File: src/rtl/disp_pkg.sv
// disp_pkg: shared constants and types for the 7-segment scan decoder.
//   SEG_HEX_0..SEG_HEX_F : active-high a..g patterns (bit 0 = a, bit 6 = g)
//   SEG_DP_BIT           : position of the decimal point on the segment bus
//   AN_BLANK             : digit-enable value when no digit is lit
//   scan_state_t         : capture FSM states
package disp_pkg;

   localparam logic [6:0] SEG_HEX_0 = 7'h3F;
   localparam logic [6:0] SEG_HEX_1 = 7'h06;
   localparam logic [6:0] SEG_HEX_2 = 7'h5B;
   localparam logic [6:0] SEG_HEX_3 = 7'h4F;
   localparam logic [6:0] SEG_HEX_4 = 7'h66;
   localparam logic [6:0] SEG_HEX_5 = 7'h6D;
   localparam logic [6:0] SEG_HEX_6 = 7'h7D;
   localparam logic [6:0] SEG_HEX_7 = 7'h07;
   localparam logic [6:0] SEG_HEX_8 = 7'h7F;
   localparam logic [6:0] SEG_HEX_9 = 7'h6F;
   localparam logic [6:0] SEG_HEX_A = 7'h77;
   localparam logic [6:0] SEG_HEX_B = 7'h7C;
   localparam logic [6:0] SEG_HEX_C = 7'h39;
   localparam logic [6:0] SEG_HEX_D = 7'h5E;
   localparam logic [6:0] SEG_HEX_E = 7'h79;
   localparam logic [6:0] SEG_HEX_F = 7'h71;

   localparam int         SEG_DP_BIT = 7;
   localparam logic [3:0] AN_BLANK   = 4'b1111;

   typedef enum logic [1:0] {WAIT, COUNT, HELD} scan_state_t;

endpackage

File: src/rtl/seg7_decode.sv
// seg7_decode: combinational 7-segment pattern to hex nibble decoder.
//   i_pat : active-high a..g pattern (bit 0 = a)
//   o_nib : decoded nibble (0 when no match)
//   o_hit : 1 when i_pat is one of the sixteen hex glyphs
module seg7_decode
   import disp_pkg::*;
(
   input  logic [6:0] i_pat,
   output logic [3:0] o_nib,
   output logic       o_hit
);

   always_comb begin
      o_nib = 4'h0;
      o_hit = 1'b1;
      case (i_pat)
         SEG_HEX_0: o_nib = 4'h0;
         SEG_HEX_1: o_nib = 4'h1;
         SEG_HEX_2: o_nib = 4'h2;
         SEG_HEX_3: o_nib = 4'h3;
         SEG_HEX_4: o_nib = 4'h4;
         SEG_HEX_5: o_nib = 4'h5;
         SEG_HEX_6: o_nib = 4'h6;
         SEG_HEX_7: o_nib = 4'h7;
         SEG_HEX_8: o_nib = 4'h8;
         SEG_HEX_9: o_nib = 4'h9;
         SEG_HEX_A: o_nib = 4'hA;
         SEG_HEX_B: o_nib = 4'hB;
         SEG_HEX_C: o_nib = 4'hC;
         SEG_HEX_D: o_nib = 4'hD;
         SEG_HEX_E: o_nib = 4'hE;
         SEG_HEX_F: o_nib = 4'hF;
         default:   o_hit = 1'b0;
      endcase
   end

endmodule

File: src/rtl/disp_scan_decoder.sv
// disp_scan_decoder: recovers hex digits and decimal points from a
// multiplexed active-low 7-segment bus and assembles complete frames.
//   clk, rst_n  : clock, synchronous active-low reset
//   an          : active-low digit enables (an[3] -> hexs[15:12])
//   segment     : active-low segments, [6:0] = g..a, [7] = dp
//   hexs/points : last complete frame (points active-high)
//   frame_valid : one-clock pulse when hexs/points update
//   stale       : no frame completed within TIMEOUT_CYC clocks
//   bad_pattern : one-clock pulse on unknown glyph or multi-hot an
//   err_cnt     : saturating bad_pattern count when DISP_SCAN_ERRCNT_EN
//                 is defined, otherwise constant 0
module disp_scan_decoder
   import disp_pkg::*;
#(
   parameter int STABLE_CYC  = 16,
   parameter int TIMEOUT_CYC = 1048576
)(
   input  logic        clk,
   input  logic        rst_n,
   input  logic [3:0]  an,
   input  logic [7:0]  segment,
   output logic [15:0] hexs,
   output logic [3:0]  points,
   output logic        frame_valid,
   output logic        stale,
   output logic        bad_pattern,
   output logic [7:0]  err_cnt
);

   localparam int CNT_W = (STABLE_CYC > 2) ? $clog2(STABLE_CYC) : 1;
   localparam int TO_W  = $clog2(TIMEOUT_CYC + 1);
   localparam logic [CNT_W-1:0] CNT_LAST = CNT_W'(STABLE_CYC - 1);
   localparam logic [TO_W-1:0]  TO_MAX   = TO_W'(TIMEOUT_CYC);
   // Idle bus value; the synchroniser resets to it so a blank bus after
   // reset is not seen as a change.
   localparam logic [11:0] BUS_IDLE = {AN_BLANK, 8'hFF};

   logic [11:0]      r_sync1, r_sync2, r_cmp;
   scan_state_t      r_state;
   logic [CNT_W-1:0] r_cnt;
   logic [3:0]       r_seen;
   logic [15:0]      r_sh_hex;
   logic [3:0]       r_sh_dp;
   logic [15:0]      r_hexs;
   logic [3:0]       r_points;
   logic             r_fv, r_bad, r_stale;
   logic [TO_W-1:0]  r_to;

   logic       w_change, w_eval, w_frame, w_one, w_bad, w_hit;
   logic [3:0] w_an, w_anl, w_nib, w_seen_nxt;

   always_ff @(posedge clk) begin
      if (!rst_n) begin
         r_sync1 <= BUS_IDLE;
         r_sync2 <= BUS_IDLE;
         r_cmp   <= BUS_IDLE;
      end else begin
         r_sync1 <= {an, segment};
         r_sync2 <= r_sync1;
         r_cmp   <= r_sync2;
      end
   end

   // r_cmp equals r_sync2 whenever w_eval is true, so it is the stable sample.
   assign w_an     = r_cmp[11:8];
   assign w_anl    = ~w_an;
   assign w_change = (r_sync2 != r_cmp);
   assign w_eval   = (r_state == COUNT) && !w_change && (r_cnt == CNT_LAST);
   assign w_frame  = (r_seen == 4'hF);
   // Exactly one digit enable low: non-zero and a power of two.
   assign w_one    = (w_anl != 4'h0) && ((w_anl & (w_anl - 4'd1)) == 4'h0);
   assign w_bad    = (w_an != AN_BLANK) && (!w_one || !w_hit);

   seg7_decode u_dec (
      .i_pat (~r_cmp[6:0]),
      .o_nib (w_nib),
      .o_hit (w_hit)
   );

   always_comb begin
      w_seen_nxt = w_frame ? 4'h0 : r_seen;
      if (w_eval && w_one)
         w_seen_nxt = w_hit ? (w_seen_nxt | w_anl) : (w_seen_nxt & ~w_anl);
   end

   always_ff @(posedge clk) begin
      if (!rst_n) begin
         r_state  <= WAIT;
         r_cnt    <= '0;
         r_seen   <= '0;
         r_sh_hex <= '0;
         r_sh_dp  <= '0;
         r_hexs   <= '0;
         r_points <= '0;
         r_fv     <= 1'b0;
         r_bad    <= 1'b0;
      end else begin
         r_fv   <= w_frame;
         r_bad  <= w_eval && w_bad;
         r_seen <= w_seen_nxt;
         if (w_frame) begin
            r_hexs   <= r_sh_hex;
            r_points <= r_sh_dp;
         end
         if (w_eval && w_one && w_hit) begin
            for (int d = 0; d < 4; d++) begin
               if (w_anl[d]) begin
                  r_sh_hex[d*4 +: 4] <= w_nib;
                  r_sh_dp[d]         <= ~r_cmp[SEG_DP_BIT];
               end
            end
         end
         case (r_state)
            WAIT, HELD: begin
               if (w_change) begin
                  r_state <= COUNT;
                  r_cnt   <= '0;
               end
            end
            COUNT: begin
               if (w_change)
                  r_cnt <= '0;
               else if (r_cnt == CNT_LAST)
                  r_state <= HELD;
               else
                  r_cnt <= r_cnt + 1'b1;
            end
            default: r_state <= WAIT;
         endcase
      end
   end

   // Sticky once saturated; only a completed frame (or reset) clears it.
   always_ff @(posedge clk) begin
      if (!rst_n) begin
         r_to    <= '0;
         r_stale <= 1'b1;
      end else if (w_frame) begin
         r_to    <= '0;
         r_stale <= 1'b0;
      end else if (r_to != TO_MAX) begin
         r_to <= r_to + 1'b1;
         if (r_to == TO_MAX - 1'b1) r_stale <= 1'b1;
      end
   end

`ifdef DISP_SCAN_ERRCNT_EN
   logic [7:0] r_err;
   always_ff @(posedge clk) begin
      if (!rst_n)
         r_err <= 8'h00;
      else if (r_bad && (r_err != 8'hFF))
         r_err <= r_err + 8'h01;
   end
   assign err_cnt = r_err;
`else
   assign err_cnt = 8'h00;
`endif

   assign hexs        = r_hexs;
   assign points      = r_points;
   assign frame_valid = r_fv;
   assign bad_pattern = r_bad;
   assign stale       = r_stale;

endmodule

File: config.mk
export PLATFORM = ihp-sg13g2
export DESIGN_NAME = disp_scan_decoder
export DESIGN_NICKNAME = d
export VERILOG_FILES = /design/src/rtl/disp_pkg.sv /design/src/rtl/seg7_decode.sv /design/src/rtl/disp_scan_decoder.sv
export SDC_FILE = /design/constraint.sdc
export NUM_CORES = 1
export LEC_CHECK = 0
export CAP_MARGIN = 20
export CELL_PAD_IN_SITES_DETAIL_PLACEMENT = 1
export CELL_PAD_IN_SITES_GLOBAL_PLACEMENT = 1
export CORE_MARGIN = 20
export CORE_UTILIZATION = 51
export DETAILED_ROUTE_END_ITERATION = 10
export DONT_BUFFER_PORTS = 1
export GPL_TIMING_DRIVEN = 1
export PLACE_DENSITY = 0.84
export SYNTH_ARGS = -nofsm -noshare
export SYNTH_HDL_FRONTEND = slang
export SYNTH_SLANG_ARGS = --single-unit
export TNS_END_PERCENT = 20
File: constraint.sdc
create_clock -name clk -period 1.8 [get_ports clk]
set_input_delay 0.18 -clock clk [delete_from_list [all_inputs] [get_ports clk]]
set_output_delay 0.18 -clock clk [all_outputs]
set_load 0.01 [all_outputs]
File: ihp-sg13g2_excerpts/config.mk
# Excerpt of ihp-sg13g2/config.mk
# A value set with ?= is a default, which the design's own settings replace.
export DONT_USE_CELLS += \
sg13g2_lgcp_1 \
sg13g2_sighold \
sg13g2_slgcp_1 \
sg13g2_dfrbp_2
export CORE_MARGIN ?= 17.5
export PLACE_DENSITY ?= 0.65
export MIN_ROUTING_LAYER    ?= Metal2
export MAX_ROUTING_LAYER    ?= Metal5
File: ihp-sg13g2_excerpts/tech.lef
# Excerpt of ihp-sg13g2/lef/sg13g2_tech.lef
LAYER Metal1
  TYPE ROUTING ;
  DIRECTION HORIZONTAL ;
  PITCH 0.42 ;
  WIDTH 0.16 ;
END Metal1
LAYER Metal2
  TYPE ROUTING ;
  DIRECTION VERTICAL ;
  PITCH 0.48 ;
  WIDTH 0.20 ;
END Metal2
LAYER Metal3
  TYPE ROUTING ;
  DIRECTION HORIZONTAL ;
  PITCH 0.42 ;
  WIDTH 0.20 ;
END Metal3
LAYER Metal4
  TYPE ROUTING ;
  DIRECTION VERTICAL ;
  PITCH 0.48 ;
  WIDTH 0.20 ;
END Metal4
LAYER Metal5
  TYPE ROUTING ;
  DIRECTION HORIZONTAL ;
  PITCH 0.42 ;
  WIDTH 0.20 ;
END Metal5
# Excerpt of ihp-sg13g2/lef/sg13g2_stdcell.lef
SITE CoreSite
  CLASS CORE ;
  SIZE 0.48 BY 3.78 ;
END CoreSite
File: ihp-sg13g2_excerpts/setRC.tcl
# Excerpt of ihp-sg13g2/setRC.tcl
# kohm/um and pF/um, for estimates until the routed wires are extracted.
set_layer_rc -layer Metal2 -resistance 2.53519E-03 -capacitance 1.69121E-04
set_layer_rc -layer Metal3 -resistance 1.54329E-03 -capacitance 1.82832E-04
set_layer_rc -layer Metal4 -resistance 6.31424E-04 -capacitance 1.66454E-04
set_layer_rc -layer Metal5 -resistance 6.84051E-04 -capacitance 8.57431E-05
set_wire_rc -signal -resistance 2.07259E-03 -capacitance 1.73072E-04
set_wire_rc -clock -resistance 2.48603E-03 -capacitance 1.44812E-04
File: ihp-sg13g2_excerpts/cells.lib
/* Excerpt of the cell library that the flow read, with its values unchanged. It holds, for a
   selection of cell families, the type with the most total area after synthesis (run 1). It also
   covers part of the worst setup path after layout (run 1). Delay tables are given for some arcs of
   that path, cut to the rows and columns near its slews and loads. Where several tables fit an
   arc's edges, the slowest sets its delay; tables that set no delay on this path are left out.
   Other cells, attributes and tables are omitted. */
/* ihp-sg13g2/lib/sg13g2_stdcell_typ_1p20V_25C.lib */
library (sg13g2_stdcell_typ_1p20V_25C) {
  delay_model : table_lookup;
  capacitive_load_unit (1,pf);
  leakage_power_unit : "1pW";
  time_unit : "1ns";
  voltage_unit : "1V";
  input_threshold_pct_fall : 50;
  input_threshold_pct_rise : 50;
  nom_temperature : 25;
  nom_voltage : 1.2;
  output_threshold_pct_fall : 50;
  output_threshold_pct_rise : 50;
  slew_lower_threshold_pct_fall : 20;
  slew_lower_threshold_pct_rise : 20;
  slew_upper_threshold_pct_fall : 80;
  slew_upper_threshold_pct_rise : 80;
  operating_conditions (sg13g2_stdcell_typ_1p20V_25C) {
    process : 1;
    temperature : 25;
    voltage : 1.2;
  }
  lu_table_template (TIMING_DELAY_7x7ds1) {
    variable_1 : input_net_transition;
    variable_2 : total_output_net_capacitance;
  }
  cell (sg13g2_a22oi_1) {
    area : 10.8486;
    pin (Y) {
      direction : "output";
      function : "!((A1*A2)+(B1*B2))";
      timing () {
        related_pin : "A1";
        timing_sense : negative_unate;
        timing_type : combinational;
        when : "(A2 * B1)";
        cell_fall (TIMING_DELAY_7x7ds1) {
          index_1 ("0.0186, 0.0966, 0.174");
          index_2 ("0.001, 0.0234");
          values ( \
            "0.0444888, 0.13967", \
            "0.0760862, 0.181709", \
            "0.0964667, 0.219119" \
          );
        }
      }
    }
    pin (A1) {
      direction : "input";
      capacitance : 0.00310361;
      rise_capacitance : 0.00308057;
      fall_capacitance : 0.00312665;
    }
    pin (A2) {
      direction : "input";
      capacitance : 0.00309569;
      rise_capacitance : 0.00314706;
      fall_capacitance : 0.00304433;
    }
    pin (B1) {
      direction : "input";
      capacitance : 0.00303787;
      rise_capacitance : 0.00317505;
      fall_capacitance : 0.0029007;
    }
    pin (B2) {
      direction : "input";
      capacitance : 0.00301539;
      rise_capacitance : 0.00307879;
      fall_capacitance : 0.002952;
    }
  }
  cell (sg13g2_buf_1) {
    area : 7.2576;
    pin (X) {
      direction : "output";
      function : "A";
      timing () {
        related_pin : "A";
        timing_sense : positive_unate;
        timing_type : combinational;
        cell_rise (TIMING_DELAY_7x7ds1) {
          index_1 ("0.0966, 0.174");
          index_2 ("0.001, 0.0234");
          values ( \
            "0.0829743, 0.149228", \
            "0.103788, 0.170779" \
          );
        }
      }
    }
    pin (A) {
      direction : "input";
      capacitance : 0.00226339;
      rise_capacitance : 0.00229273;
      fall_capacitance : 0.00223405;
    }
  }
  cell (sg13g2_dfrbpq_1) {
    area : 48.9888;
    cell_leakage_power : 510.516;
    pin (Q) {
      direction : "output";
      function : "IQ";
      timing () {
        related_pin : "CLK";
        timing_sense : non_unate;
        timing_type : rising_edge;
        cell_rise (TIMING_DELAY_7x7ds1) {
          index_1 ("0.0186, 0.0966, 0.174");
          index_2 ("0.039, 0.0648, 0.108");
          values ( \
            "0.264872, 0.336742, 0.456284", \
            "0.303134, 0.374646, 0.494267", \
            "0.328671, 0.400172, 0.519756" \
          );
        }
      }
    }
    pin (CLK) {
      direction : "input";
      capacitance : 0.00276968;
      rise_capacitance : 0.00296935;
      fall_capacitance : 0.00253673;
    }
    pin (D) {
      direction : "input";
      capacitance : 0.00141962;
      rise_capacitance : 0.00140953;
      fall_capacitance : 0.00142972;
    }
    pin (RESET_B) {
      direction : "input";
      capacitance : 0.00508666;
      rise_capacitance : 0.00509659;
      fall_capacitance : 0.00507838;
    }
    ff (IQ,IQN) {
      clear : "RESET_B'";
      clocked_on : "CLK";
      next_state : "D";
    }
  }
  cell (sg13g2_mux2_1) {
    area : 18.144;
    cell_leakage_power : 246.339;
    pin (X) {
      direction : "output";
      function : "(!S*A0)+(S*A1)";
    }
    pin (A0) {
      direction : "input";
      capacitance : 0.00278055;
      rise_capacitance : 0.00282301;
      fall_capacitance : 0.00273808;
    }
    pin (A1) {
      direction : "input";
      capacitance : 0.00288461;
      rise_capacitance : 0.0029269;
      fall_capacitance : 0.00284232;
    }
    pin (S) {
      direction : "input";
      capacitance : 0.00505031;
      rise_capacitance : 0.00509659;
      fall_capacitance : 0.00500403;
    }
  }
  cell (sg13g2_nand2b_1) {
    area : 9.072;
    cell_leakage_power : 128.618;
    pin (Y) {
      direction : "output";
      function : "!(!A_N*B)";
    }
    pin (A_N) {
      direction : "input";
      capacitance : 0.00224218;
      rise_capacitance : 0.0022721;
      fall_capacitance : 0.00221226;
    }
    pin (B) {
      direction : "input";
      capacitance : 0.00302537;
      rise_capacitance : 0.00314371;
      fall_capacitance : 0.00290704;
    }
  }
  cell (sg13g2_nand3b_1) {
    area : 12.7008;
    pin (Y) {
      direction : "output";
      function : "!(!A_N*B*C)";
      timing () {
        related_pin : "A_N";
        timing_sense : positive_unate;
        timing_type : combinational;
        cell_fall (TIMING_DELAY_7x7ds1) {
          index_1 ("0.0186, 0.0966");
          index_2 ("0.001, 0.0234");
          values ( \
            "0.0761481, 0.214057", \
            "0.107709, 0.245637" \
          );
        }
      }
    }
    pin (A_N) {
      direction : "input";
      capacitance : 0.00222256;
      rise_capacitance : 0.00225252;
      fall_capacitance : 0.00219259;
    }
    pin (B) {
      direction : "input";
      capacitance : 0.00297309;
      rise_capacitance : 0.00307879;
      fall_capacitance : 0.00286738;
    }
    pin (C) {
      direction : "input";
      capacitance : 0.00298984;
      rise_capacitance : 0.00311115;
      fall_capacitance : 0.00286853;
    }
  }
  cell (sg13g2_nor2_1) {
    area : 7.2576;
    pin (Y) {
      direction : "output";
      function : "!(A+B)";
      timing () {
        related_pin : "A";
        timing_sense : negative_unate;
        timing_type : combinational;
        cell_fall (TIMING_DELAY_7x7ds1) {
          index_1 ("0.0186, 0.0966, 0.174");
          index_2 ("0.001, 0.0234, 0.039, 0.0648");
          values ( \
            "0.025147, 0.0766595, 0.111257, 0.168277", \
            "0.0514367, 0.123247, 0.160424, 0.218452", \
            "0.0665129, 0.158645, 0.202051, 0.265063" \
          );
        }
      }
    }
    pin (A) {
      direction : "input";
      capacitance : 0.00304068;
      rise_capacitance : 0.00301218;
      fall_capacitance : 0.00306918;
    }
    pin (B) {
      direction : "input";
      capacitance : 0.00291906;
      rise_capacitance : 0.00299277;
      fall_capacitance : 0.00284534;
    }
  }
  cell (sg13g2_o21ai_1) {
    area : 9.072;
    pin (Y) {
      direction : "output";
      function : "!((A1+A2)*B1)";
      timing () {
        related_pin : "A2";
        timing_sense : negative_unate;
        timing_type : combinational;
        cell_rise (TIMING_DELAY_7x7ds1) {
          index_1 ("0.174, 0.3294");
          index_2 ("0.0234, 0.039");
          values ( \
            "0.286795, 0.394957", \
            "0.351492, 0.466028" \
          );
        }
      }
    }
    pin (A1) {
      direction : "input";
      capacitance : 0.00337155;
      rise_capacitance : 0.00346418;
      fall_capacitance : 0.00327892;
    }
    pin (A2) {
      direction : "input";
      capacitance : 0.0033406;
      rise_capacitance : 0.00352754;
      fall_capacitance : 0.00315366;
    }
    pin (B1) {
      direction : "input";
      capacitance : 0.00320963;
      rise_capacitance : 0.00329962;
      fall_capacitance : 0.00311964;
    }
  }
}
# [Word-level counts from Yosys, hierarchy flattened]
# Index checks and enable logic that the tools add are counted.
[totals] register_bits=110 out_inout_bits=31 word_cells=102
[classes] addsub=3 n_eq_ne=28 n_mux=16 bitwise=8 reduce_logical=27
[op_table] op="7-bit == test, second input constant" count=12
[op_table] op="4-bit case mux with 15 select lines" count=1
[op_table] op="4-bit two-way mux" count=6
[op_table] op="21-bit by 1-bit adder with 21-bit output, second input constant" count=1
[op_table] op="21-bit by 20-bit == test with 1-bit output, second input constant" count=1
[op_table] op="21-bit != test, second input constant" count=1
[op_table] op="16-bit OR reduction" count=1
[op_table] op="7-bit by 3-bit == test with 1-bit output, second input constant" count=2
[op_table] op="7-bit by 6-bit == test with 1-bit output, second input constant" count=2
[op_table] op="12-bit != test" count=1
[op_table] op="2-bit AND reduction" count=5
[op_table] op="4-bit AND" count=2
[op_table] op="4-bit == test, second input constant" count=2
[op_table] op="4-bit inverter" count=2
[op_table] op="4-bit case mux with 2 select lines" count=1
[op_table] op="1-bit logical AND" count=7
[op_table] op="7-bit inverter" count=1
[op_table] op="2-bit two-way mux" count=3
[op_table] op="3-bit AND reduction" count=2
[op_table] op="2-bit nonzero test" count=3
[op_table] op="4-bit by 1-bit adder with 4-bit output, second input constant" count=1
[op_table] op="4-bit logical NOT" count=1
[op_table] op="1-bit two-way mux" count=4
[op_table] op="2-bit != test, second input constant" count=2
[op_table] op="14 further kinds" count=18

# [Depth between registers and ports, before layout]
# Gate-level depths: netlist (run 1).
[logic_depth] word_depth=9 depth_mapped=10 ltp_nobuf=7

# [Hierarchy]
# From an unflattened synthesis (run 1), not the netlist that was laid out.
[hier_totals] cells_unflattened=529 hier_area_um2=9779.5
[modules_own_cells] module="disp_scan_decoder" instances=1 cells_each=468 area_each_um2=9086.5 seq_area_each_um2=5388.8
[modules_own_cells] module="seg7_decode" instances=1 cells_each=61 area_each_um2=693.1 seq_area_each_um2=0.0

# [Least setup slack after synthesis (run 1)]
# No wires, ideal clock.
[synth_path] path_kind="reg2reg" start="register r_to[1]" end="register r_to[16]" arrival_time_ns=1.286 required_ns=1.678 setup_slack_ns=0.391 stages_incl_launch_ff=9 path_buffers=1 period_less_slack_ns=1.409 path_cell_list="dfrbpq_1 > and4_1 > buf_2 > nand4_1 > nor3_2 > and4_1 > nand2_1 > xor2_1 > nor2_1"
[synth_via] elab_chain_cells=1 word_cells_on_any_way=2 cone_classes="1 x add/sub; 1 x eq/ne"
[synth_rtl] element="start, declared" line_no="disp_scan_decoder.sv:47" text="logic [TO_W-1:0] r_to;"
[synth_rtl] element="start signal, assigned" line_no="disp_scan_decoder.sv:142" text="r_to <= r_to + 1'b1;"
[synth_rtl] element="21-bit by 1-bit adder with 21-bit output or 21-bit != test (tied branches)" line_no="disp_scan_decoder.sv:142, disp_scan_decoder.sv:141"
# Parallel ways exist; a longest one is shown, timed or not.
# A chain may end at the register's enable or synchronous reset.

# [Worst setup path after layout (run 1)]
[layout_path] start="register r_cmp[1]" end="register r_sh_hex[4]"
[layout_via] elab_chain_cells=7 word_cells_on_any_way=27 cone_classes="17 x eq/ne; 2 x mux; 1 x bitwise; 7 x reduce/logical"
[layout_rtl] element="start, declared" line_no="disp_scan_decoder.sv:38" text="logic [11:0] r_sync1, r_sync2, r_cmp;"
[layout_rtl] element="start signal, assigned" line_no="disp_scan_decoder.sv:60" text="r_cmp <= r_sync2;"
[layout_rtl] element="parallel branches: the longest is 7 deep, another holds 16-bit OR reduction"
[layout_rtl] element="end signal, assigned by index" line_no="disp_scan_decoder.sv:108" text="r_sh_hex[d*4 +: 4] <= w_nib;"
[layout_rtl] element="end, declared" line_no="disp_scan_decoder.sv:42" text="logic [15:0] r_sh_hex;"
# Several ways; the timed one is not identified.

# [The excerpt's cells in the synthesized netlist (run 1)]
[synth_cell_usage] lib_cell="dfrbpq_1" count=110 total_area_um2=5388.8
[synth_cell_usage] lib_cell="mux2_1" count=24 total_area_um2=435.5
[synth_cell_usage] lib_cell="nand2b_1" count=43 total_area_um2=390.1
[synth_cell_usage] lib_cell="nor2_1" count=46 total_area_um2=333.8
[synth_cell_usage] lib_cell="o21ai_1" count=31 total_area_um2=281.2
[synth_cell_usage] lib_cell="buf_1" count=31 total_area_um2=225.0
[synth_cell_usage] lib_cell="a22oi_1" count=7 total_area_um2=75.9
[synth_cell_usage] lib_cell="nand3b_1" count=2 total_area_um2=25.4
[synth_cell_usage] lib_cell="types not in the excerpt (22)" count=210 total_area_um2=2242.6
[synth_cell_usage] lib_cell="total" count=504 total_area_um2=9398.3

# [Slew, load and delay along the final worst setup path (run 1)]
# With extracted wires. A load is pins plus wire; the timer also models wire resistance, so a delay can differ from the table's value at that load.
[layout_path_start] path_kind="reg2reg" launch_clk_at_ns=0.3401
[layout_path_arcs] lib_cell="dfrbpq_1" pins="CLK->Q" edges="rise->rise" wire_delay_in_ns=0.0000 input_slew_ns=0.0368 load_cap_pF=0.0409 arc_delay_ns=0.2787 t_out_ns=0.6188
[layout_path_arcs] lib_cell="buf_1" pins="A->X" edges="rise->rise" wire_delay_in_ns=0.0005 input_slew_ns=0.1708 load_cap_pF=0.0162 arc_delay_ns=0.1483 t_out_ns=0.7676
[layout_path_arcs] lib_cell="nor2_1" pins="A->Y" edges="rise->fall" wire_delay_in_ns=0.0002 input_slew_ns=0.0762 load_cap_pF=0.0241 arc_delay_ns=0.1125 t_out_ns=0.8803
[layout_path_arcs] lib_cell="nand4_1" pins="C->Y" edges="fall->rise" wire_delay_in_ns=0.0004 input_slew_ns=0.0947 load_cap_pF=0.0052 arc_delay_ns=0.0782 t_out_ns=0.9589
[layout_path_arcs] lib_cell="a22oi_1" pins="A1->Y" edges="rise->fall" wire_delay_in_ns=0.0000 input_slew_ns=0.0584 load_cap_pF=0.0082 arc_delay_ns=0.0930 t_out_ns=1.0519
[layout_path_arcs] lib_cell="nand3b_1" pins="A_N->Y" edges="fall->fall" wire_delay_in_ns=0.0001 input_slew_ns=0.0826 load_cap_pF=0.0229 arc_delay_ns=0.2367 t_out_ns=1.2887
[layout_path_arcs] lib_cell="o21ai_1" pins="A2->Y" edges="fall->rise" wire_delay_in_ns=0.0003 input_slew_ns=0.2098 load_cap_pF=0.0375 arc_delay_ns=0.4002 t_out_ns=1.6892
[layout_path_arcs] lib_cell="nand3_1" pins="C->Y" edges="rise->fall" wire_delay_in_ns=0.0006 input_slew_ns=0.3976 load_cap_pF=0.0086 arc_delay_ns=0.1915 t_out_ns=1.8813
[layout_path_arcs] lib_cell="o21ai_1" pins="B1->Y" edges="fall->rise" wire_delay_in_ns=0.0002 input_slew_ns=0.1247 load_cap_pF=0.0042 arc_delay_ns=0.0699 t_out_ns=1.9513
[layout_path_end] arrival_time_ns=1.9514 required_ns=1.9967 setup_slack_ns=0.0453

==> results of run 1 <==
==> final cells by class <==
type	count	share of cell area
Multi-Input combinational cell	340	0.3262
Sequential cell	110	0.5013
Clock buffer	17	0.03646
Timing Repair Buffer	55	0.05131
Clock inverter	2	0.001013
Inverter	8	0.004051
Tie cell	118	0.07966
==> placed cells by master (no fill, tap or decap), drive strengths merged <==
| cell | netlist | final |
|---|---|---|
| buf | 44 | 56 |
| o21ai | 31 | 31 |
| xnor2 | 18 | 18 |
| nor3 | 9 | 9 |
| a21oi | 7 | 7 |
| nand2 | 24 | 24 |
| a21o | 3 | 3 |
| mux2 | 24 | 24 |
| nand4 | 18 | 18 |
| a22oi | 7 | 7 |
| and3 | 2 | 2 |
| a221oi | 1 | 1 |
| nand3 | 27 | 27 |
| nor4 | 9 | 9 |
| and2 | 32 | 32 |
| tiehi | 1 | 110 |
| xor2 | 15 | 15 |
| nand2b | 43 | 43 |
| and4 | 8 | 8 |
| nand3b | 2 | 2 |
| dlygate4sd3 | 0 | 16 |
| nor2 | 47 | 47 |
| inv | 8 | 10 |
| tielo | 1 | 8 |
| dfrbpq | 110 | 110 |
| or2 | 6 | 6 |
| nor2b | 7 | 7 |
==> what timing repair did <==
item                                    CTS  global route
setup buffers                             0             3
endpoints found under the hold margin    64             2
hold buffers                             15             1
endpoints found under the setup margin    0             7
gates resized for setup                   0             1
==> sequential cells by signal, summed over array words and instances (netlist names) <==
register     flops
bad_pattern      1
frame_valid      1
hexs            16
points           4
r_cmp           12
r_cnt            4
r_seen           4
r_sh_dp          4
r_sh_hex        16
r_state          2
r_sync1         12
r_sync2         12
r_to            21
stale            1
==> cell families (layout without fill, tap and decap cells) <==
kind of cell / count (synthesis) / after routing / share of synthesized area
simple gates: 234 / 234 / 0.2255
flops: 110 / 110 / 0.5734
buf+inv: 52 / 82 / 0.05193
compound gates: 49 / 49 / 0.05036
xor+xnor: 33 / 33 / 0.05097
mux: 24 / 24 / 0.04633
other cells: 2 / 118 / 0.001544
==> critical path: stages, from the launching register on <==
cell	delay, ns
dfrbpq_1	0.28
buf_1	0.15
nor2_1	0.11
nand4_1	0.08
a22oi_1	0.09
nand3b_1	0.24
o21ai_1	0.40
nand3_1	0.19
o21ai_1	0.07
==> worst paths after layout <==
path	start	end	slack [ns]	depth (start not counted)
hold reg to reg	r_sync1[10]	r_sync2[10]	0.27	1
hold / removal	rst_n	r_sh_hex[12]	0.004	2
setup reg to reg	r_cmp[1]	r_sh_hex[4]	0.05	8
setup / recovery	r_cmp[1]	r_sh_hex[4]	0.05	8
==> routing by layer <==
metal,GRT usage,wire (µm)
Metal4,0.001619,438
Metal5,0,0
Metal3,0.1020,6573
Metal2,0.1835,8809
==> power breakdown <==
| part | switching, mW | internal (mW) | total [mW] |
|---|---|---|---|
| logic | 0.0954 | 0.0629 | 0.158 |
| registers | 0.0176 | 3.26 | 3.27 |
| clock network | 0.565 | 0.675 | 1.24 |
==> through the flow <==
step | std cells | cell area (µm²) | setup TNS (ns) | util
after floorplan | 620 | 10240 | 0 | -
after global placement | 601 | 9981 | 0 | 0.5573
after detailed placement | 601 | 9981 | 0 | 0.5573
after CTS | 635 | 10630 | 0 | 0.5935
after global routing | 650 | 10750 | -0.1598 | 0.6003
final | 650 | 10750 | 0 | 0.6003
==> summary.md, run 1 <==
| Metric | Value |
|---|---|
| CTS Root Cell | buf_4 |
| Core area | roughly 18,000 µm² |
| Longest Clk Path Bufs | 2 |
| Crit share post-route | 0.9748 |
| Skew final | 0.01249 ns |
| Die ar. | 30,890 µm² |
| Nets@finish | ~660 |
| Hold Fails Final Rpt | 0 |
| Clk slew on worst S/H paths | about 0.04 ns |
| Cell Area, Synth | about 9400 µm² |
| Share of cells above drive strength 1 | 0.03692 |
| Synth cell types | 30 |
| Largest cells by area after synthesis | dfrbpq_1, mux2_1, nand2b_1 |
| Leak pwr | 438.2 nW |
| Hold WS | 0.003502 ns |
| First-pass GRT wire length | between 20 and 25 mm |
| Final ANT Viol Nets | 0 |
| Pre-CTS setup slack | 0.1393 ns |
| Max Cap Violations | 0 |
| Largest net degree at the start of global routing | 65 |
| Fillers | 1,131 |
| H-tree lvl count | 4 |
| TritonCTS Sinks | 110 |
| GRT Overall Usage | 0.06928 |
| Power, Total | 4.672 mW |
| FMAX | 0.5699 GHz |
| DRT Pass-1 Iters | 4 |
| Synth top cells by count | dfrbpq_1, nor2_1, nand2b_1 |
| Site Rows | 35 |
| Area of the multi-input gates | 3507 µm² |
| Worst Path Required | 2.00 ns |
| DP Wirelength | roughly 11 mm |
| Yosys reg bits | 110 |
| Cell with the most instances after synthesis | dfrbpq_1 |
| Crit start category | flip-flop |
| Status | complete, but fails checks |
| Rel. slew slack | 0.8414 |
| Final wirelength | approximately 16 mm |
| Placer Congestion | 0.5037 |
| Critical Path Fanout Max | 8 |
| Starting Density | 0.5248 |
| Sequential cell area | 5389 µm² |
| Share of the synthesized area in the top cell type | 0.5734 |
| WL/cell | 24.34 µm |
| Routed vias | 3,645 |
| Pwr/cell area | 434.6 nW/µm² |
| Synth Flop Type | dfrbpq_1 |
| Ant diodes | 0 |
| Worst EP arrival | 1.95 ns |
| Max-fanout violation count | 1 |
| # setup viols final | 0 |
| Slack of the critical path | roughly 0.045 ns |
| 1st-iter DRT viols | approximately 140 |
| CTS tree | done |
| # Taps | 0 |
| RSZ-0062 raised after global routing | true |
| Number of global-route vias before repair | between 3,000 and 4,000 |
| DR vias/cell | 5.608 |
| Initial antenna violation count | 0 |
| DRC viols | 0 |
| Worst setup EP type | flip-flop |
| Slew @ Worst Pin | 0.3976 ns |
| Max Slew Vio Count | 0 |
| Ys Warns | 1 |
| Register area share after synthesis | 0.5734 |
| Synth Instances | 504 |
| GRT overflow | 0 |
| Worst VDD drop | 7079 µV |
| Hold Path Class | input pin to flip-flop |
| Die width | roughly 180 µm |
| Area Overhead vs Synth | 14.38% |
| Crit path kind | flip-flop to flip-flop |
| Buffers on Ports | 0 |
| Fin crit period | 1.755 ns |
| Failing checks | fanout limit |
| Syn_area_per_cell | 18.65 µm² |
| Die height | 175.8 µm |
| Synth area leader | dfrbpq_1 |
| Top Ports | 45 |
| Worst skew pair latency | 0.34 ns |
| Num CTS Buffers | 17 |
Note: power is estimated with default switching activity, not from simulation.
==> inputs of run 2 (changes only) <==
- CELL_PAD_IN_SITES_DETAIL_PLACEMENT: 1 -> unset
- CELL_PAD_IN_SITES_GLOBAL_PLACEMENT: 1 -> unset
- CORE_UTILIZATION: 51 -> 62
==> summary.md, run 2 (synthesis results as in run 1) <==
| Metric | Value |
|---|---|
| Reg with most FFs | r_to |
| Worst EP arrival | 1.85 ns |
| Sequential cell area | between 5000 and 6000 µm² |
| Reg-to-Reg End | r_sh_dp[2] |
| Longest Clk Path Bufs | 2 |
| Clk slew on worst S/H paths | roughly 0.040 ns |
| Skew final | 0.003252 ns |
| DRT Pass-1 Iters | 4 |
| Slew @ Worst Pin | 0.3803 ns |
| GRT Overall Usage | 0.07201 |
| Die height | 163.1 µm |
| Net Sw Power | about 660 µW |
| Max-fanout violation count | 1 |
| Slack of the critical path | 0.1637 ns |
| Clock power frac | 0.262 |
| Final wirelength | 13.81 mm |
| Die width | 163.1 µm |
| Rel. slew slack | 0.8483 |
| Reg-to-reg startpoint | r_cmp[1] |
| Worst path top cell family by delay | simple AND/OR/NAND/NOR gates |
| R2R Setup Slk | 0.16 ns |
| Buffers on Ports | 0 |
| Number of cells on the critical path | 8 |
| Largest net degree at the start of global routing | 65 |
| GRT overflow | 0 |
| TritonCTS Sinks | 110 |
| First-pass GRT wire length | approximately 22 mm |
| Worst VDD drop | 4846 µV |
| WHS Endpoint | r_cnt[2] |
| Share of cells above drive strength 1 | 0.03049 |
| Final ANT Viol Nets | 0 |
| Leak pwr | 289.1 nW |
| Failing checks | fanout limit |
| DP Wirelength | 9.530 mm |
| Hold Path Class | input pin to flip-flop |
| Worst Min Path Start | rst_n |
| Starting Density | 0.6527 |
| 1st-iter DRT viols | 175 |
| Switching Fraction | 0.1409 |
| Critical Path, Cell by Cell | buf_1, nor2_1, nand4_1, a22oi_1, nand3b_1, nor2_1, nor2_2, mux2_1 |
| Routed vias | 3,523 |
| Fin crit period | approximately 1.6 ns |
| H-tree lvl count | 4 |
| Worst setup EP type | flip-flop |
| Seq pwr share | 0.703 |
| Fillers | just under 600 |
| Ant diodes | 0 |
| Crit share post-route | 0.9091 |
| WL/cell | ~21 µm |
| Setup TNS | 0 ns |
| Pwr/cell area | 428.7 nW/µm² |
| Crit path kind | flip-flop to flip-flop |
| Top Ports | 45 |
| Slowest cell on crit path | dfrbpq_1 |
| Max Cap Violations | 0 |
| Number of flip-flops in the largest register | 21 |
| DRC viols | 0 |
| DR vias/cell | 5.370 |
| # Taps | 0 |
| # setup viols final | 0 |
| Setup crit start | r_cmp[1] |
| Num CTS Buffers | 17 |
| Most frequent CP cell | nor2_1 |
| Pre-CTS setup slack | 0.2033 ns |
| Most frequent cells in the layout | dfrbpq_1, tiehi, nor2_1 |
| Status | complete, but fails checks |
| Setup bufs post-CTS | 0 |
| Max stage delay on crit path | 0.24 ns |
| Int Pwr | 4.006 mW |
| FMAX | 0.6111 GHz |
| Max Slew Vio Count | 0 |
| Worst Path Required | 2.02 ns |
| Nets@finish | 670 |
| Area Overhead vs Synth | 15.73% |
| Placer Congestion | 0.5134 |
| Area of the multi-input gates | ~3500 µm² |
| Worst skew pair latency | 0.34 ns |
| RSZ-0062 raised after global routing | false |
| Hold Fails Final Rpt | 0 |
| Initial antenna violation count | 0 |
| Site Rows | 31 |
| Crit start category | flip-flop |
| Number of global-route vias before repair | ~3,600 |
| WHS Path Cells | 2 |
| Combinational Power Share | 0.035 |
| Critical Path Fanout Max | 7 |
| Die ar. | 26,610 µm² |
| CTS Root Cell | buf_4 |
| Core area | 14,400 µm² |
| Buf+Inv Stages, Crit Path | 1 |
| CTS tree | done |
| Reg2Reg Depth | 8 |
## run 2: cell count changes in the layout (fill, tap and decap cells not counted)
cell,before,now
dlygate4sd3_1,16,26
buf_2,4,0
## run 2: stage by stage
step | utilization | cells | power [mW] | hold WS [ns] | cell area (µm²)
3_3_place_gp | 0.6919 | 599 | 3.408 | 0.2544 | 9963
2_1_floorplan | - | 620 | 3.420 | 0.2526 | 10240
3_5_place_dp | 0.6919 | 599 | 3.414 | 0.2588 | 9963
6_report | 0.7554 | 656 | 4.663 | 0.01805 | 10880
4_1_cts | 0.7494 | 644 | 4.678 | 0.01630 | 10790
5_1_grt | 0.7554 | 656 | 4.789 | 0.02570 | 10880
## run 2: timing repair
action,CTS,global route
resized for setup,0,0
hold endpoints to repair,76,0
hold buffers,26,0
## run 2: worst max path at each step
stage                 end
3_5_place_dp   r_sh_dp[2]
5_1_grt        r_sh_dp[2]
4_1_cts        r_sh_dp[2]
2_1_floorplan    r_to[16]
3_3_place_gp   r_sh_dp[2]
6_report       r_sh_dp[2]
## run 2: power by group through the flow
stage / sequential, mW / combinational (mW) / clock, mW
2_1_floorplan: 3.30 / 0.118 / 0
3_3_place_gp: 3.31 / 0.0996 / 0
3_5_place_dp: 3.31 / 0.103 / 0
4_1_cts: 3.27 / 0.149 / 1.25
5_1_grt: 3.28 / 0.183 / 1.33
6_report: 3.28 / 0.164 / 1.22
## run 2: worst reg2reg max path, stage by stage (launching register included)
cell and delay, ns:
dfrbpq_1 0.24, buf_1 0.14, nor2_1 0.20, nand4_1 0.18
a22oi_1 0.13, nand3b_1 0.15, nor2_1 0.12, nor2_2 0.15
mux2_1 0.20
## run 2: cell type report
type,count,share of cell area
tie cells,118,0.07873
inverters,8,0.004003
flip-flops and latches,110,0.4954
multi-input cells,340,0.3224
clock buffers,17,0.03603
clock inverters,2,0.001001
repair buffers,61,0.06239
## run 2: layer usage
layer,vias to the layer above,global-route usage,routed length (µm)
Metal5,-,0,0
Metal4,0,0.001378,427
Metal3,92,0.1037,5580
Metal2,1464,0.1940,7803
Metal1,1967,-,-
==> inputs of run 3 (changes only) <==
--- a/config.mk
+++ b/config.mk
@@ -8,9 +8,10 @@
 export CAP_MARGIN = 20
 export CORE_MARGIN = 20
-export CORE_UTILIZATION = 62
+export CORE_UTILIZATION = 35
 export DETAILED_ROUTE_END_ITERATION = 10
 export DONT_BUFFER_PORTS = 1
 export GPL_TIMING_DRIVEN = 1
-export PLACE_DENSITY = 0.84
+export PLACE_DENSITY = 0.53
+export SETUP_SLACK_MARGIN = 0.1
 export SYNTH_ARGS = -nofsm -noshare
 export SYNTH_HDL_FRONTEND = slang
==> constraint.sdc (replaced) <==
create_clock -name clk -period 1.8 [get_ports clk]
set_input_delay 0.09 -clock clk [delete_from_list [all_inputs] [get_ports clk]]
set_output_delay 0.09 -clock clk [all_outputs]
set_load 0.01 [all_outputs]
==> summary.md, run 3 (synthesis results as in run 1) <==
| Metric | Value |
|---|---|
| Worst EP arrival | 1.82 ns |
| Status | complete, but fails checks |
| Max Used Layer | Metal5 |
| Reg2Reg Depth | 7 |
| Switching Fraction | 0.1430 |
| Die ar. | approximately 42,000 µm² |
| DRC viols | 0 |
| Setup TNS | 0 ns |
| DR vias/cell | 5.336 |
| Wl on Metal2 | 7.766 mm |
| Most frequent cells in the layout | dfrbpq_1, tiehi, nor2_1 |
| H-tree lvl count | 4 |
| Number of global-route vias before repair | 3,479 |
| Reg with most FFs | r_to |
| Critical Path, Cell by Cell | buf_1, nor2_2, nand4_1, a22oi_1, nand3b_1, o21ai_1, mux2_1 |
| Num CTS Buffers | 17 |
| Site Rows | 42 |
| Pwr/cell area | 484.0 nW/µm² |
| Worst skew pair latency | 0.31 ns |
| Skew final | between 0.01 and 0.015 ns |
| Failing checks | fanout limit |
| DR WL Metal4 | approximately 230 µm |
| Largest net degree at the start of global routing | 67 |
| Final ANT Viol Nets | 0 |
| Longest Clk Path Bufs | 2 |
| Hold Fails Final Rpt | 0 |
| Placer Congestion | 0.4889 |
| Clk slew on worst S/H paths | 0.03 ns |
| GRT Overall Usage | 0.04636 |
| Die width | 203.9 µm |
| First-pass GRT wire length | 21.93 mm |
| Crit share post-route | 0.9046 |
| Nets@finish | 672 |
| DRT Pass-1 Iters | 4 |
| Rel. slew slack | 0.8553 |
| Max-fanout violation count | 1 |
| Seq pwr share | 0.601 |
| Ant diodes | 0 |
| Routed vias | between 3,000 and 4,000 |
| WHS Path Cells | 3 |
| Die height | ~200 µm |
| Worst setup EP type | flip-flop |
| Worst path top cell family by delay | compound AO/OA/AOI/OAI gates |
| Max Cap Violations | 0 |
| Final Core Density | 0.4336 |
| Worst VDD drop | about 4000 µV |
| Crit start category | flip-flop |
| Wire length on Metal3 | between 6 and 7 mm |
| Number of cells on the critical path | 7 |
| Slowest cell on crit path | o21ai_1 |
| Combinational Power Share | 0.030 |
| # setup viols final | 0 |
| Area Overhead vs Synth | 19.88% |
| Leak pwr | 982.9 nW |
| Net Sw Power | 779.7 µW |
| WL/cell | 21.71 µm |
| FMAX | slightly above 0.6 GHz |
| RSZ-0062 raised after global routing | true |
| GRT overflow | 0 |
| DP Wirelength | between 9 and 10 mm |
| Share of cells above drive strength 1 | 0.03647 |
| Initial antenna violation count | 0 |
| Critical Path Fanout Max | 7 |
| Hold Path Class | input pin to flip-flop |
| Max Slew Vio Count | 0 |
| Fin crit period | ~1.6 ns |
| Int Pwr | 4.673 mW |
| Buffers on Ports | 0 |
| Final wirelength | 14.29 mm |
| Crit path kind | flip-flop to flip-flop |
| CTS Root Cell | buf_8 |
| TritonCTS Sinks | 110 |
| Core area | around 26,000 µm² |
| Top Ports | 45 |
| Slew @ Worst Pin | about 0.36 ns |
| Clock power frac | 0.369 |
| CTS tree | done |
| # Taps | 0 |
| Fillers | 1,546 |
| Max stage delay on crit path | between 0.3 and 0.4 ns |
| Worst Path Required | ~2.0 ns |
| 1st-iter DRT viols | 200 |
| Buf+Inv Stages, Crit Path | 1 |
| Number of flip-flops in the largest register | 21 |
| Starting Density | 0.3617 |
[run 3: cell types whose count changed in the layout (fill, tap and decap cells not counted), sizes merged]
cell	previous run	this run
buf	52	53
dlygate4sd3	26	27
[run 3: worst min-delay path, cell delays in order]
cell and delay [ns]:
inv_1 0.03, buf_1 0.17, a21oi_1 0.06
[run 3: power by group through the flow]
| stage | Combinational [mW] | Clock [mW] | Sequential (mW) |
|---|---|---|---|
| finish | 0.164 | 2.01 | 3.28 |
| global route | 0.184 | 2.16 | 3.28 |
| CTS | 0.153 | 2.07 | 3.28 |
| detailed placement | 0.105 | 0 | 3.31 |
| global placement | 0.103 | 0 | 3.31 |
| floorplan | 0.118 | 0 | 3.30 |
[run 3: per-stage QoR]
stage,cells,instance area [µm²],setup slack [ns],power (mW),hold slack [ns]
after floorplan,620,10240,0.3913,3.420,0.1868
after detailed placement,598,9957,0.06578,3.413,0.1886
final,658,11270,0.1717,5.453,0.07865
after global routing,658,11270,0.009450,5.624,0.1035
after global placement,598,9957,0.1542,3.411,0.1876
after CTS,643,11150,0.1120,5.502,0.003146
[run 3: layer usage]
metal,track usage,vias up
Metal1,-,1962
Metal4,0,3
Metal2,0.1150,1499
Metal5,0,-
Metal3,0.07485,47
[run 3: repair_timing]
item / in CTS / in global routing
pin swaps: 0 / 2
hold buffers: 26 / 1
endpoints found under the hold margin: 77 / 5
cloned: 0 / 0
resized for setup: 1 / 0
setup buffers: 0 / 3
setup endpoints to repair: 4 / 25
[run 3: path summary, 6_finish.rpt]
kind	to	slack, ns	start
setup / recovery	r_sh_hex[0]	0.17	r_cmp[1]
setup reg to reg	r_sh_hex[0]	0.17	r_cmp[1]
hold reg to reg	r_sync2[8]	0.26	r_sync1[8]
hold / removal	r_seen[0]	0.08	rst_n
[run 3: layout make-up]
cell class	count	area (µm²)	share of cell area
clock inverters	2	10.89	0.0009662
repair buffers	63	707.6	0.06280
flip-flops and latches	110	5389	0.4783
clock buffers	17	749.3	0.06651
inverters	8	43.55	0.003865
tie cells	118	856.4	0.07601
multi-input cells	340	3511	0.3116
